File: config.mk
export PLATFORM = ihp-sg13g2
export DESIGN_NAME = strike_counter
export DESIGN_NICKNAME = d
export VERILOG_FILES = /design/src/rtl/ssd_seq_pkg.sv /design/src/rtl/strike_counter.sv
export SDC_FILE = /design/constraint.sdc
export NUM_CORES = 1
export LEC_CHECK = 0
export BUFFER_PORTS_ARGS = -buffer_cell sg13g2_buf_2
export CORE_AREA = 18 18 81 84
export DETAILED_ROUTE_END_ITERATION = 16
export DIE_AREA = 0 0 99 102
export HOLD_SLACK_MARGIN = 0.08
export SKIP_CTS_REPAIR_TIMING = 1
export SLEW_MARGIN = 40
export SYNTH_ARGS = -nofsm -noshare
export SYNTH_HDL_FRONTEND = slang
export SYNTH_SLANG_ARGS = --single-unit
File: constraint.sdc
create_clock -name clk -period 0.8 [get_ports clk]
set_input_delay 0.16 -clock clk [delete_from_list [all_inputs] [get_ports clk]]
set_output_delay 0.16 -clock clk [all_outputs]
set_load 0.01 [all_outputs]
File: src/rtl/ssd_seq_pkg.sv
// Shared types and symbol encodings for the seven-segment sequence entry/check path.
package ssd_seq_pkg;

  typedef enum logic [2:0] {
    ST_IDLE,
    ST_COLLECT,
    ST_JUDGE,
    ST_DONE_OK,
    ST_DONE_BOOM
  } state_t;

  // Symbols are one-hot-low so a stuck or blank segment pattern never aliases a real symbol.
  localparam logic [3:0] SYM_0 = 4'b1110;
  localparam logic [3:0] SYM_1 = 4'b1101;
  localparam logic [3:0] SYM_2 = 4'b1011;
  localparam logic [3:0] SYM_3 = 4'b0111;

  localparam int STRIKE_W = 3;

  function automatic logic sym_is_valid(input logic [3:0] sym);
    return (sym == SYM_0) || (sym == SYM_1) || (sym == SYM_2) || (sym == SYM_3);
  endfunction

endpackage

File: src/rtl/strike_counter.sv
// Saturating strike counter; at_limit stays high once MAX_STRIKES is reached until reset.
module strike_counter
  import ssd_seq_pkg::*;
#(
  parameter int MAX_STRIKES = 3
) (
  input  logic                clk,
  input  logic                reset,
  input  logic                inc,
  output logic [STRIKE_W-1:0] count,
  output logic                at_limit
);

  localparam logic [STRIKE_W-1:0] LIMIT = STRIKE_W'(MAX_STRIKES);

  // Count never wraps: further strikes after the limit are swallowed.
  always_ff @(posedge clk or posedge reset) begin
    if (reset) begin
      count <= '0;
    end else if (inc && (count != LIMIT)) begin
      count <= count + 1'b1;
    end
  end

  assign at_limit = (count == LIMIT);

endmodule

File: ihp-sg13g2_excerpts/config.mk
# Some lines of ihp-sg13g2/config.mk
# The design's config.mk overrides what is set with ?=.
export DONT_USE_CELLS += \
sg13g2_lgcp_1 \
sg13g2_sighold \
sg13g2_slgcp_1 \
sg13g2_dfrbp_2
export CORE_MARGIN ?= 17.5
export PLACE_DENSITY ?= 0.65
export MIN_ROUTING_LAYER    ?= Metal2
export MAX_ROUTING_LAYER    ?= Metal5
File: ihp-sg13g2_excerpts/tech.lef
# Some lines of ihp-sg13g2/lef/sg13g2_tech.lef
LAYER Metal2
  TYPE ROUTING ;
  DIRECTION VERTICAL ;
  PITCH 0.48 ;
  WIDTH 0.20 ;
END Metal2
LAYER Metal3
  TYPE ROUTING ;
  DIRECTION HORIZONTAL ;
  PITCH 0.42 ;
  WIDTH 0.20 ;
END Metal3
LAYER Metal4
  TYPE ROUTING ;
  DIRECTION VERTICAL ;
  PITCH 0.48 ;
  WIDTH 0.20 ;
END Metal4
LAYER Metal5
  TYPE ROUTING ;
  DIRECTION HORIZONTAL ;
  PITCH 0.42 ;
  WIDTH 0.20 ;
END Metal5
# Some lines of ihp-sg13g2/lef/sg13g2_stdcell.lef
SITE CoreSite
  CLASS CORE ;
  SIZE 0.48 BY 3.78 ;
END CoreSite
File: ihp-sg13g2_excerpts/setRC.tcl
# Some lines of ihp-sg13g2/setRC.tcl
# Resistance in kohm and capacitance in pF, per um of wire. Final timing uses extracted values instead.
set_layer_rc -layer Metal2 -resistance 2.53519E-03 -capacitance 1.69121E-04
set_layer_rc -layer Metal3 -resistance 1.54329E-03 -capacitance 1.82832E-04
set_layer_rc -layer Metal4 -resistance 6.31424E-04 -capacitance 1.66454E-04
set_layer_rc -layer Metal5 -resistance 6.84051E-04 -capacitance 8.57431E-05
set_wire_rc -signal -resistance 2.07259E-03 -capacitance 1.73072E-04
set_wire_rc -clock -resistance 2.48603E-03 -capacitance 1.44812E-04
File: ihp-sg13g2_excerpts/cells.lib
/* An excerpt, not the whole library; the values are those that the flow read. Cells: for some kinds
   of gate, the type with the most total area after synthesis (run 1). It also covers part of the
   worst setup path after synthesis (run 1). Some of that path's arcs have their delay table, in
   full. Of an arc's conditions, only those that set its delay on the path are kept. The other
   tables are samples, cut to their first index points. Everything else is left out. */
/* ihp-sg13g2/lib/sg13g2_stdcell_typ_1p20V_25C.lib */
library (sg13g2_stdcell_typ_1p20V_25C) {
  delay_model : table_lookup;
  capacitive_load_unit (1,pf);
  leakage_power_unit : "1pW";
  time_unit : "1ns";
  voltage_unit : "1V";
  nom_temperature : 25;
  nom_voltage : 1.2;
  operating_conditions (sg13g2_stdcell_typ_1p20V_25C) {
    process : 1;
    temperature : 25;
    voltage : 1.2;
  }
  lu_table_template (TIMING_DELAY_7x7ds1) {
    variable_1 : input_net_transition;
    variable_2 : total_output_net_capacitance;
  }
  power_lut_template (passive_POWER_7x1ds1) {
    variable_1 : input_transition_time;
  }
  cell (sg13g2_and2_2) {
    area : 10.8864;
    pin (X) {
      direction : "output";
      function : "(A*B)";
      max_capacitance : 0.6;
      timing () {
        related_pin : "A";
        timing_sense : positive_unate;
        timing_type : combinational;
        cell_rise (TIMING_DELAY_7x7ds1) {
          index_1 ("0.0186, 0.0966, 0.174, 0.3294, 0.6408, 1.263, 2.5074");
          index_2 ("0.001, 0.0468, 0.078, 0.1296, 0.216, 0.36, 0.6");
          values ( \
            "0.0820807, 0.159907, 0.203916, 0.275894, 0.395791, 0.595289, 0.927413", \
            "0.118442, 0.19711, 0.241118, 0.313148, 0.432952, 0.632504, 0.964502", \
            "0.144467, 0.225039, 0.269157, 0.341088, 0.460988, 0.660486, 0.993144", \
            "0.182449, 0.26686, 0.310517, 0.38244, 0.502466, 0.701372, 1.03367", \
            "0.23521, 0.328383, 0.37218, 0.443671, 0.562209, 0.760825, 1.09278", \
            "0.306442, 0.415833, 0.461847, 0.532135, 0.650169, 0.848118, 1.17892", \
            "0.401213, 0.535841, 0.585831, 0.658504, 0.77806, 0.974555, 1.30447" \
          );
        }
      }
    }
    pin (A) {
      direction : "input";
      capacitance : 0.00253864;
    }
    pin (B) {
      direction : "input";
      capacitance : 0.00255322;
    }
  }
  cell (sg13g2_dfrbpq_1) {
    area : 48.9888;
    cell_leakage_power : 510.516;
    pin (Q) {
      direction : "output";
      function : "IQ";
      max_capacitance : 0.3;
    }
    pin (CLK) {
      direction : "input";
      capacitance : 0.00276968;
      internal_power () {
        rise_power (passive_POWER_7x1ds1) {
          index_1 ("0.0186, 0.0966");
          values ( \
            "0.0110468, 0.0106605" \
          );
        }
      }
    }
    pin (D) {
      direction : "input";
      capacitance : 0.00141962;
    }
    pin (RESET_B) {
      direction : "input";
      capacitance : 0.00508666;
    }
    ff (IQ,IQN) {
      clear : "RESET_B'";
      clocked_on : "CLK";
      next_state : "D";
    }
  }
  cell (sg13g2_mux2_1) {
    area : 18.144;
    cell_leakage_power : 246.339;
    pin (X) {
      direction : "output";
      function : "(!S*A0)+(S*A1)";
      max_capacitance : 0.3;
      timing () {
        related_pin : "S";
        timing_sense : negative_unate;
        timing_type : combinational;
        when : "(A0 * !A1)";
        cell_fall (TIMING_DELAY_7x7ds1) {
          index_1 ("0.0186, 0.0966, 0.174, 0.3294, 0.6408, 1.263, 2.5074");
          index_2 ("0.001, 0.0234, 0.039, 0.0648, 0.108, 0.18, 0.3");
          values ( \
            "0.138607, 0.204684, 0.240811, 0.299048, 0.395457, 0.555442, 0.821987", \
            "0.171992, 0.237997, 0.274246, 0.332492, 0.428918, 0.58914, 0.855724", \
            "0.193266, 0.259153, 0.295551, 0.353757, 0.450214, 0.610351, 0.876965", \
            "0.223782, 0.289763, 0.326061, 0.384371, 0.480781, 0.640974, 0.90745", \
            "0.268417, 0.334422, 0.370815, 0.429111, 0.525507, 0.685743, 0.952196", \
            "0.330238, 0.396961, 0.433315, 0.491585, 0.588106, 0.748273, 1.01484", \
            "0.412935, 0.481315, 0.517845, 0.576458, 0.672935, 0.833431, 1.0999" \
          );
        }
      }
    }
    pin (A0) {
      direction : "input";
      capacitance : 0.00278055;
    }
    pin (A1) {
      direction : "input";
      capacitance : 0.00288461;
    }
    pin (S) {
      direction : "input";
      capacitance : 0.00505031;
    }
  }
  cell (sg13g2_nand2_1) {
    area : 7.2576;
    cell_leakage_power : 81.2456;
    pin (Y) {
      direction : "output";
      function : "!(A*B)";
      max_capacitance : 0.3;
    }
    pin (A) {
      direction : "input";
      capacitance : 0.00288593;
    }
    pin (B) {
      direction : "input";
      capacitance : 0.00297812;
    }
  }
}
## Yosys cells after proc, flatten, opt, wreduce, memory -nomap -nowiden

Index checks and enable logic that the tools add are counted.

- Bits in registers: 3
- Latch bits: 0
- Bits in writable memories: 0
- Bits in read-only memories: 0
- Output and inout port bits: 4
- Memories kept: 0

- $add $sub $neg: 1
- Multipliers: 0
- Divide/modulo/power cells: 0
- Magnitude comparators: 0
- Equality and inequality tests: 2
- Shift-type cells: 0
- Muxes and demuxes: 0
- Bitwise logic cells: 0
- Reduce and logical (&&, ||, !) cells: 1

Operator list:

| kind | number |
|---|---|
| adder 3 x 1 -> 3 bit, second input constant | 1 |
| == test 3 x 2 -> 1 bit, second input constant | 1 |
| != test 3 x 2 -> 1 bit, second input constant | 1 |
| logical AND 1 bit | 1 |

## Longest topological paths before layout

Gate-level depths: netlist (run 1).

- Word-level depth: 2
- Gate-level depth with buffers: 2

## Worst setup path after synthesis (run 1)

Ideal clock, no wire load.

- Path type: reg-to-reg
- Start: register count[0]
- End: register count[1]
- Setup time: 0.122 ns
- Arrival: 0.486 ns
- Path slack: 0.191 ns
- Stages on the path, launching flop included: 3
- Path buffers: 0
- Period minus slack after synthesis: 0.609 ns
- Cell sequence: dfrbpq_1 and2_2 mux2_1

- Longest elaborated chain between the ends: 2
- Elaborated cells between the ends (all ways): 3
- Those cells by class: 1 x add/sub; 1 x eq/ne; 1 x reduce/logical

Ends and longest elaborated chain:

| element | line | text |
|---|---|---|
| start: declaration | strike_counter.sv:10 | `output logic [STRIKE_W-1:0] count,` |
| start signal: assignment | strike_counter.sv:21 | `count <= count + 1'b1;` |
| parallel branches: the longest is 2 deep, another holds adder 3 x 1 -> 3 bit | - |  |

Parallel ways; which one is timed is not known.
A chain may end at the register's enable or synchronous reset.

## Worst setup path in the final report (run 1)

- Start: register count[0]
- End: output at_limit

- Longest elaborated chain between the ends: 1

Ends and longest elaborated chain:

| element | line | text |
|---|---|---|
| == test 3 x 2 -> 1 bit | strike_counter.sv:25 | `assign at_limit = (count == LIMIT);` |
| end: declaration | strike_counter.sv:11 | `output logic at_limit` |

Every way passes these cells.

## Use of the excerpt's cells after synthesis (run 1)

Cells by type:

| library cell | number | area of all instances (sq um) |
|---|---|---|
| dfrbpq_1 | 3 | 147.0 |
| mux2_1 | 1 | 18.1 |
| nand2_1 | 2 | 14.5 |
| and2_2 | 1 | 10.9 |
| other types (6) | 7 | 56.2 |
| total | 14 | 246.8 |

## Worst setup path after synthesis (run 1), arc by arc

Ideal clock, no wire load.

- Path type: reg-to-reg
- Clock arrival at the launching flip-flop: 0.0000 ns

Arcs:

| library cell | timing arc | edge in and out | input slew (ns) | output load (pF) | arc delay (ns) | arrival at the output (ns) |
|---|---|---|---|---|---|---|
| dfrbpq_1 | CLK -> Q | rise -> rise | 0.0000 | 0.0218 | 0.2077 | 0.2077 |
| and2_2 | A -> X | rise -> rise | 0.0969 | 0.0081 | 0.1307 | 0.3384 |
| mux2_1 | S -> X | rise -> fall | 0.0378 | 0.0014 | 0.1481 | 0.4865 |

- Arrival: 0.4865 ns
- Data required time: 0.6779 ns
- Path slack: 0.1914 ns

==> results of run 1 <==
## Yosys cell counts
cell type	number
a21oi_1	1
and2_1	1
and2_2	1
dfrbpq_1	3
inv_1	1
mux2_1	1
nand2_1	2
nand2b_1	1
nand3_1	1
nor2_1	2
## metrics by stage
stage,hold WS (ns),cells
6_report,0.2236,24
5_1_grt,0.2450,24
4_1_cts,0.2286,24
3_5_place_dp,0.3084,20
3_3_place_gp,0.2989,20
2_1_floorplan,0.2674,14
## layer usage
layer	vias up	track usage [%]	wire [µm]
Metal5	-	0	0
Metal4	0	0	0
Metal3	0	1.598	290
Metal2	53	2.022	230
Metal1	66	-	-
## how the worst min path moves through the flow
stage,from,to,slack (ns),cells after the start
2_1_floorplan,inc,count[0],0.27,2
3_3_place_gp,count[2],count[2],0.30,1
3_5_place_dp,count[2],count[2],0.31,1
4_1_cts,inc,count[0],0.23,3
5_1_grt,inc,count[0],0.24,3
6_report,inc,count[0],0.22,3
## area by class of cell
type	count	area (µm²)
flip-flops and latches	3	148.8
multi-input cells	10	94.35
repair buffers	6	54.43
clock buffers	3	27.22
inverters	1	5.443
fillers	313	3674
clock inverters	1	5.443
## power breakdown
group	internal (µW)	total [µW]	switching, µW
sequential	189	189	0.000000661
combinational	5.60	9.98	4.38
clock	76.7	124	47.3
## worst max-delay path: cells and delay by family, from the launching register on
family	cells	cell delay, ns
buffers and inverters	1	0.09
and+or+nand+nor	2	0.12
DFF	1	0.21
## cell families after synthesis
kind of cell | synth area share [%]
DFF | 59.56
AOI/OAI and AO/OA | 3.676
muxes | 7.353
and+or+nand+nor | 27.21
buffers and inverters | 2.206
==> run_results.csv, run 1 <==
group,metric,value,unit
routing,viasPerCell,4.958,
floorplan,io_pins,7,
sta,finalMaxSlewViolations,0,
placement,hpwl,422.8,µm
final_layout,largest_register_ffs,3,
setup_path,arrival,0.56,ns
final_layout,largest_registers,"count x3",
final_layout,nNetsFinal,28,
floorplan,rows,17,
setup_path,cp_cell_sequence,"nand2_1 -> nor2_1 -> buf_2",
power_and_ir_drop,p_leak,0.2290,µW
power_and_ir_drop,peakVddDrop,286.3,µV
clock_network,htreeDepth,1,
floorplan,fp.dieW,99,µm
routing,wl,521,µm
setup_path,cp-start-kind,"flop",
routing,dr.pass1.iters,2,
synth,syn_area,246.8,µm²
sta,max-slew-margin-rel,96.67,%
grt,antenna_found_initial,0,
setup_path,reg2reg_depth,2,
power_and_ir_drop,power_density,962.4,nW/µm²
sta,clock.fmax,1.398,GHz
sta,finalWorstSetupSlack,0.08461,ns
clock_network,cts_max_path_buffers,2,
clock_network,clk_pin_slew,0.03,ns
synth,synth.distinct_cells,10,
setup_path,cp_slowest_cell,"dfrbpq_1",
placement,place.gp.congestion,0.4423,
sta,period_needed,0.7154,ns
final_layout,areaGrowthSynthToFinish,36.03,%
sta,skew,0.002164,ns
setup_path,r2r_slack,0.19,ns
synth,syn_area_per_cell,17.63,µm²
setup_path,timing.rr.end,"count[1]",
floorplan,tapCellCount,0,
final_layout,post-route-cell-area,335.7,µm²
setup_path,crit_end,"at_limit",
outcome,outcome,"finished, final reports clean",
synth,yosys.area.top_type,"dfrbpq_1",
floorplan,core,4010,µm²
synth,ys_ff_latch,3,
floorplan,die_h,102,µm
synth,yosys.area.top_type_share,59.56,%
routing,drtIter0Drc,5,
setup_path,cp_max_fo,5,
sta,rsz0062_at_grt,"false",
grt,grt_pass1_wl,842,µm
placement,port_buffers,6,
clock_network,cts_tree,"done",
clock_network,clkSinkCount,3,
sta,timing.final.crit_share,89.42,%
final_layout,final_util,8.371,%
grt,grt_max_degree,7,
clock_network,cts_buffers,3,
setup_path,crit_required,0.64,ns
job,maxCapViolations,0,
floorplan,start_util,6.154,%
min_path,hp-class,"in -> reg",
final_layout,layout_commonest_cell,"buf_2",
setup_path,crit_path_start,"count[0]",
synth,synth.area.top_cells,"dfrbpq_1, mux2_1, nand2_1",
final_layout,final_cell_mix,"buf_2, nand2_1, nor2_1, inv_1, dfrbpq_1",
synth,synth_cells,14,
floorplan,dieArea,10100,µm²
setup_path,end_kind,"output pin",
sta,drv_fanout,0,
grt,overflow,0,
grt,grt_usage,0.8970,%
placement,pre_cts_ws,0.1912,ns
final_layout,regMostFlops,"count",
setup_path,worst-setup-path-type,"reg -> out",
clock_network,worstSkewPairLatency,0.14,ns
sta,finalSetupViolCount,0,
synth,ys.warnings.count,1,
sta,worstMarginPinSlew,0.08342,ns
routing,antenna_left,0,
synth,syn_nets,17,
routing,drc,0,
grt,grt_pass1_vias,123,
sta,tns,0,ns
clock_network,root_buffer,"buf_2",
synth,synth-seq-area-share,59.56,%
sta,hold_violations,0,
power_and_ir_drop,p_total,323.0,µW
placement,placed_cell_area,301.2,µm²
setup_path,worstReg2RegStart,"count[0]",
routing,dr_total_vias,119,
final_layout,drive_above_1_share,45.83,%
final_layout,diodes,0,
setup_path,max_stage_delay,0.21,ns
routing,post_drt_wl_per_cell,21.71,µm
Note: power is estimated with default switching activity, not from simulation.
==> inputs of run 2 (changes only) <==
MAX_ROUTING_LAYER = Metal4   (was default)
==> run 2 against run 1 <==
  * Critical path depth did not move
  * Final cell count unchanged
  * Cell area is the same
  * Clock skew about the same
  * Register-to-register slack about the same
  * Clock power about the same
  * Combinational power about the same
  * First-iteration DRC count up 80%
  * Fmax is 0.27% lower
  * Routed wire length did not move
  * Core utilization is the same
==> run_results.csv, run 2 (synthesis results as in run 1) <==
group,metric,value,unit
final_layout,layout_commonest_cell,"buf_2",
setup_path,worst-path-buf-inv,1,
floorplan,start_util,6.154,%
routing,dr_total_vias,117,
final_layout,drive_above_1_share,45.83,%
outcome,outcome,"finished, final reports clean",
grt,grt_max_degree,7,
setup_path,worstReg2RegStart,"count[0]",
sta,tns,0,ns
setup_path,crit_required,0.64,ns
setup_path,crit_path_start,"count[0]",
placement,place.gp.congestion,0.5430,
routing,post_drt_wl_per_cell,21.71,µm
power_and_ir_drop,peakVddDrop,285.7,µV
setup_path,end_kind,"output pin",
job,maxCapViolations,0,
floorplan,tapCellCount,0,
sta,skew,0.002083,ns
clock_network,clk_pin_slew,0.03,ns
sta,finalSetupViolCount,0,
sta,rsz0062_at_grt,"false",
clock_network,htreeDepth,1,
sta,max-slew-margin-rel,96.58,%
routing,antenna_left,0,
floorplan,fp.dieW,99,µm
sta,drv_fanout,0,
clock_network,worstSkewPairLatency,0.14,ns
power_and_ir_drop,power.switching,51.46,µW
final_layout,regMostFlops,"count",
final_layout,largest_register_ffs,3,
clock_network,cts_tree,"done",
min_path,hp-class,"in -> reg",
floorplan,dieArea,10100,µm²
power_and_ir_drop,p_leak,0.2290,µW
clock_network,root_buffer,"buf_2",
placement,hpwl,422.8,µm
clock_network,cts_buffers,3,
routing,dr.pass1.iters,2,
sta,finalWorstSetupSlack,0.08264,ns
final_layout,final_cell_mix,"buf_2, nand2_1, nor2_1, inv_1, dfrbpq_1",
placement,pre_cts_ws,0.1912,ns
floorplan,core,4010,µm²
sta,clock.fmax,1.394,GHz
final_layout,diodes,0,
setup_path,max_stage_delay,0.21,ns
floorplan,rows,17,
power_and_ir_drop,clkPwrFrac,38.4,%
setup_path,cp-start-kind,"flop",
clock_network,clkSinkCount,3,
placement,port_buffers,6,
final_layout,nFillCells,313,
sta,worstMarginPinSlew,0.08585,ns
final_layout,nNetsFinal,28,
sta,timing.final.crit_share,89.67,%
grt,overflow,0,
floorplan,io_pins,7,
final_layout,largest_registers,"count x3",
power_and_ir_drop,power.internal,271.2,µW
power_and_ir_drop,combPwrFrac,3.1,%
setup_path,cp_cell_sequence,"nand2_1 -> nor2_1 -> buf_2",
clock_network,cts_max_path_buffers,2,
routing,drtIter0Drc,9,
sta,finalMaxSlewViolations,0,
final_layout,areaGrowthSynthToFinish,36.03,%
setup_path,critPathTopFamily,"flip-flops",
power_and_ir_drop,power_density,961.8,nW/µm²
power_and_ir_drop,power_frac_seq,58.5,%
setup_path,cp_slowest_cell,"dfrbpq_1",
grt,grt_pass1_wl,828,µm
setup_path,arrival,0.56,ns
sta,period_needed,0.7174,ns
sta,hold_violations,0,
setup_path,worst-setup-path-type,"reg -> out",
min_path,hold_start,"inc",
grt,grt_usage,1.224,%
grt,grt_pass1_vias,129,
setup_path,cp_max_fo,5,
power_and_ir_drop,swShare,15.94,%
routing,wl,521,µm
routing,drc,0,
routing,viasPerCell,4.875,
floorplan,die_h,102,µm
grt,antenna_found_initial,0,
## run 2: cell counts in the layout (fill, tap and decap cells not counted)
Identical to the previous run, type by type.
## run 2: worst register-to-register path: stages, from the launching register on
cell and delay (ns):
dfrbpq_1 0.21, and2_2 0.13, mux2_1 0.15
## run 2: metrics by stage
stage / cells / hold slack [ns] / utilization (%) / area [µm²] / total power [µW]
after floorplan: 14 / 0.2674 / - / 246.8 / 195.5
after global placement: 20 / 0.2989 / 7.511 / 301.2 / 199.7
after detailed placement: 20 / 0.3084 / 7.511 / 301.2 / 200.2
after CTS: 24 / 0.2286 / 8.326 / 333.9 / 327.4
after global routing: 24 / 0.2421 / 8.371 / 335.7 / 344.4
final: 24 / 0.2245 / 8.371 / 335.7 / 322.8
## run 2: metal layers
layer,vias to the layer above,global-route usage (%),routed length [µm]
Metal3,0,1.598,287
Metal4,0,0,0
Metal5,-,-,0
Metal1,66,-,-
Metal2,51,1.975,234
## run 2: cell type report
cell class | instances | area [µm²] | share of cell area (%)
clock buffers | 3 | 27.22 | 8.108
clock inverters | 1 | 5.443 | 1.622
inverters | 1 | 5.443 | 1.622
multi-input cells | 10 | 94.35 | 28.11
flip-flops and latches | 3 | 148.8 | 44.32
repair buffers | 6 | 54.43 | 16.22
## run 2: final timing paths
check	endpoint	slack [ns]	depth (start not counted)
hold reg to reg	count[2]	0.31	1
min in group asynchronous	count[2]	0.27	2
max in group asynchronous	count[1]	0.50	2
hold / removal	count[0]	0.22	3
setup / recovery	at_limit	0.08	3
setup reg to reg	count[1]	0.19	2
## run 2: power by group through the flow
| stage | Clock (µW) | Combinational [µW] | Sequential, µW |
|---|---|---|---|
| 2_1_floorplan | 0 | 5.51 | 190 |
| 3_3_place_gp | 0 | 9.75 | 190 |
| 3_5_place_dp | 0 | 10.2 | 190 |
| 4_1_cts | 129 | 10.2 | 188 |
| 5_1_grt | 144 | 11.7 | 188 |
| 6_report | 124 | 10.1 | 189 |
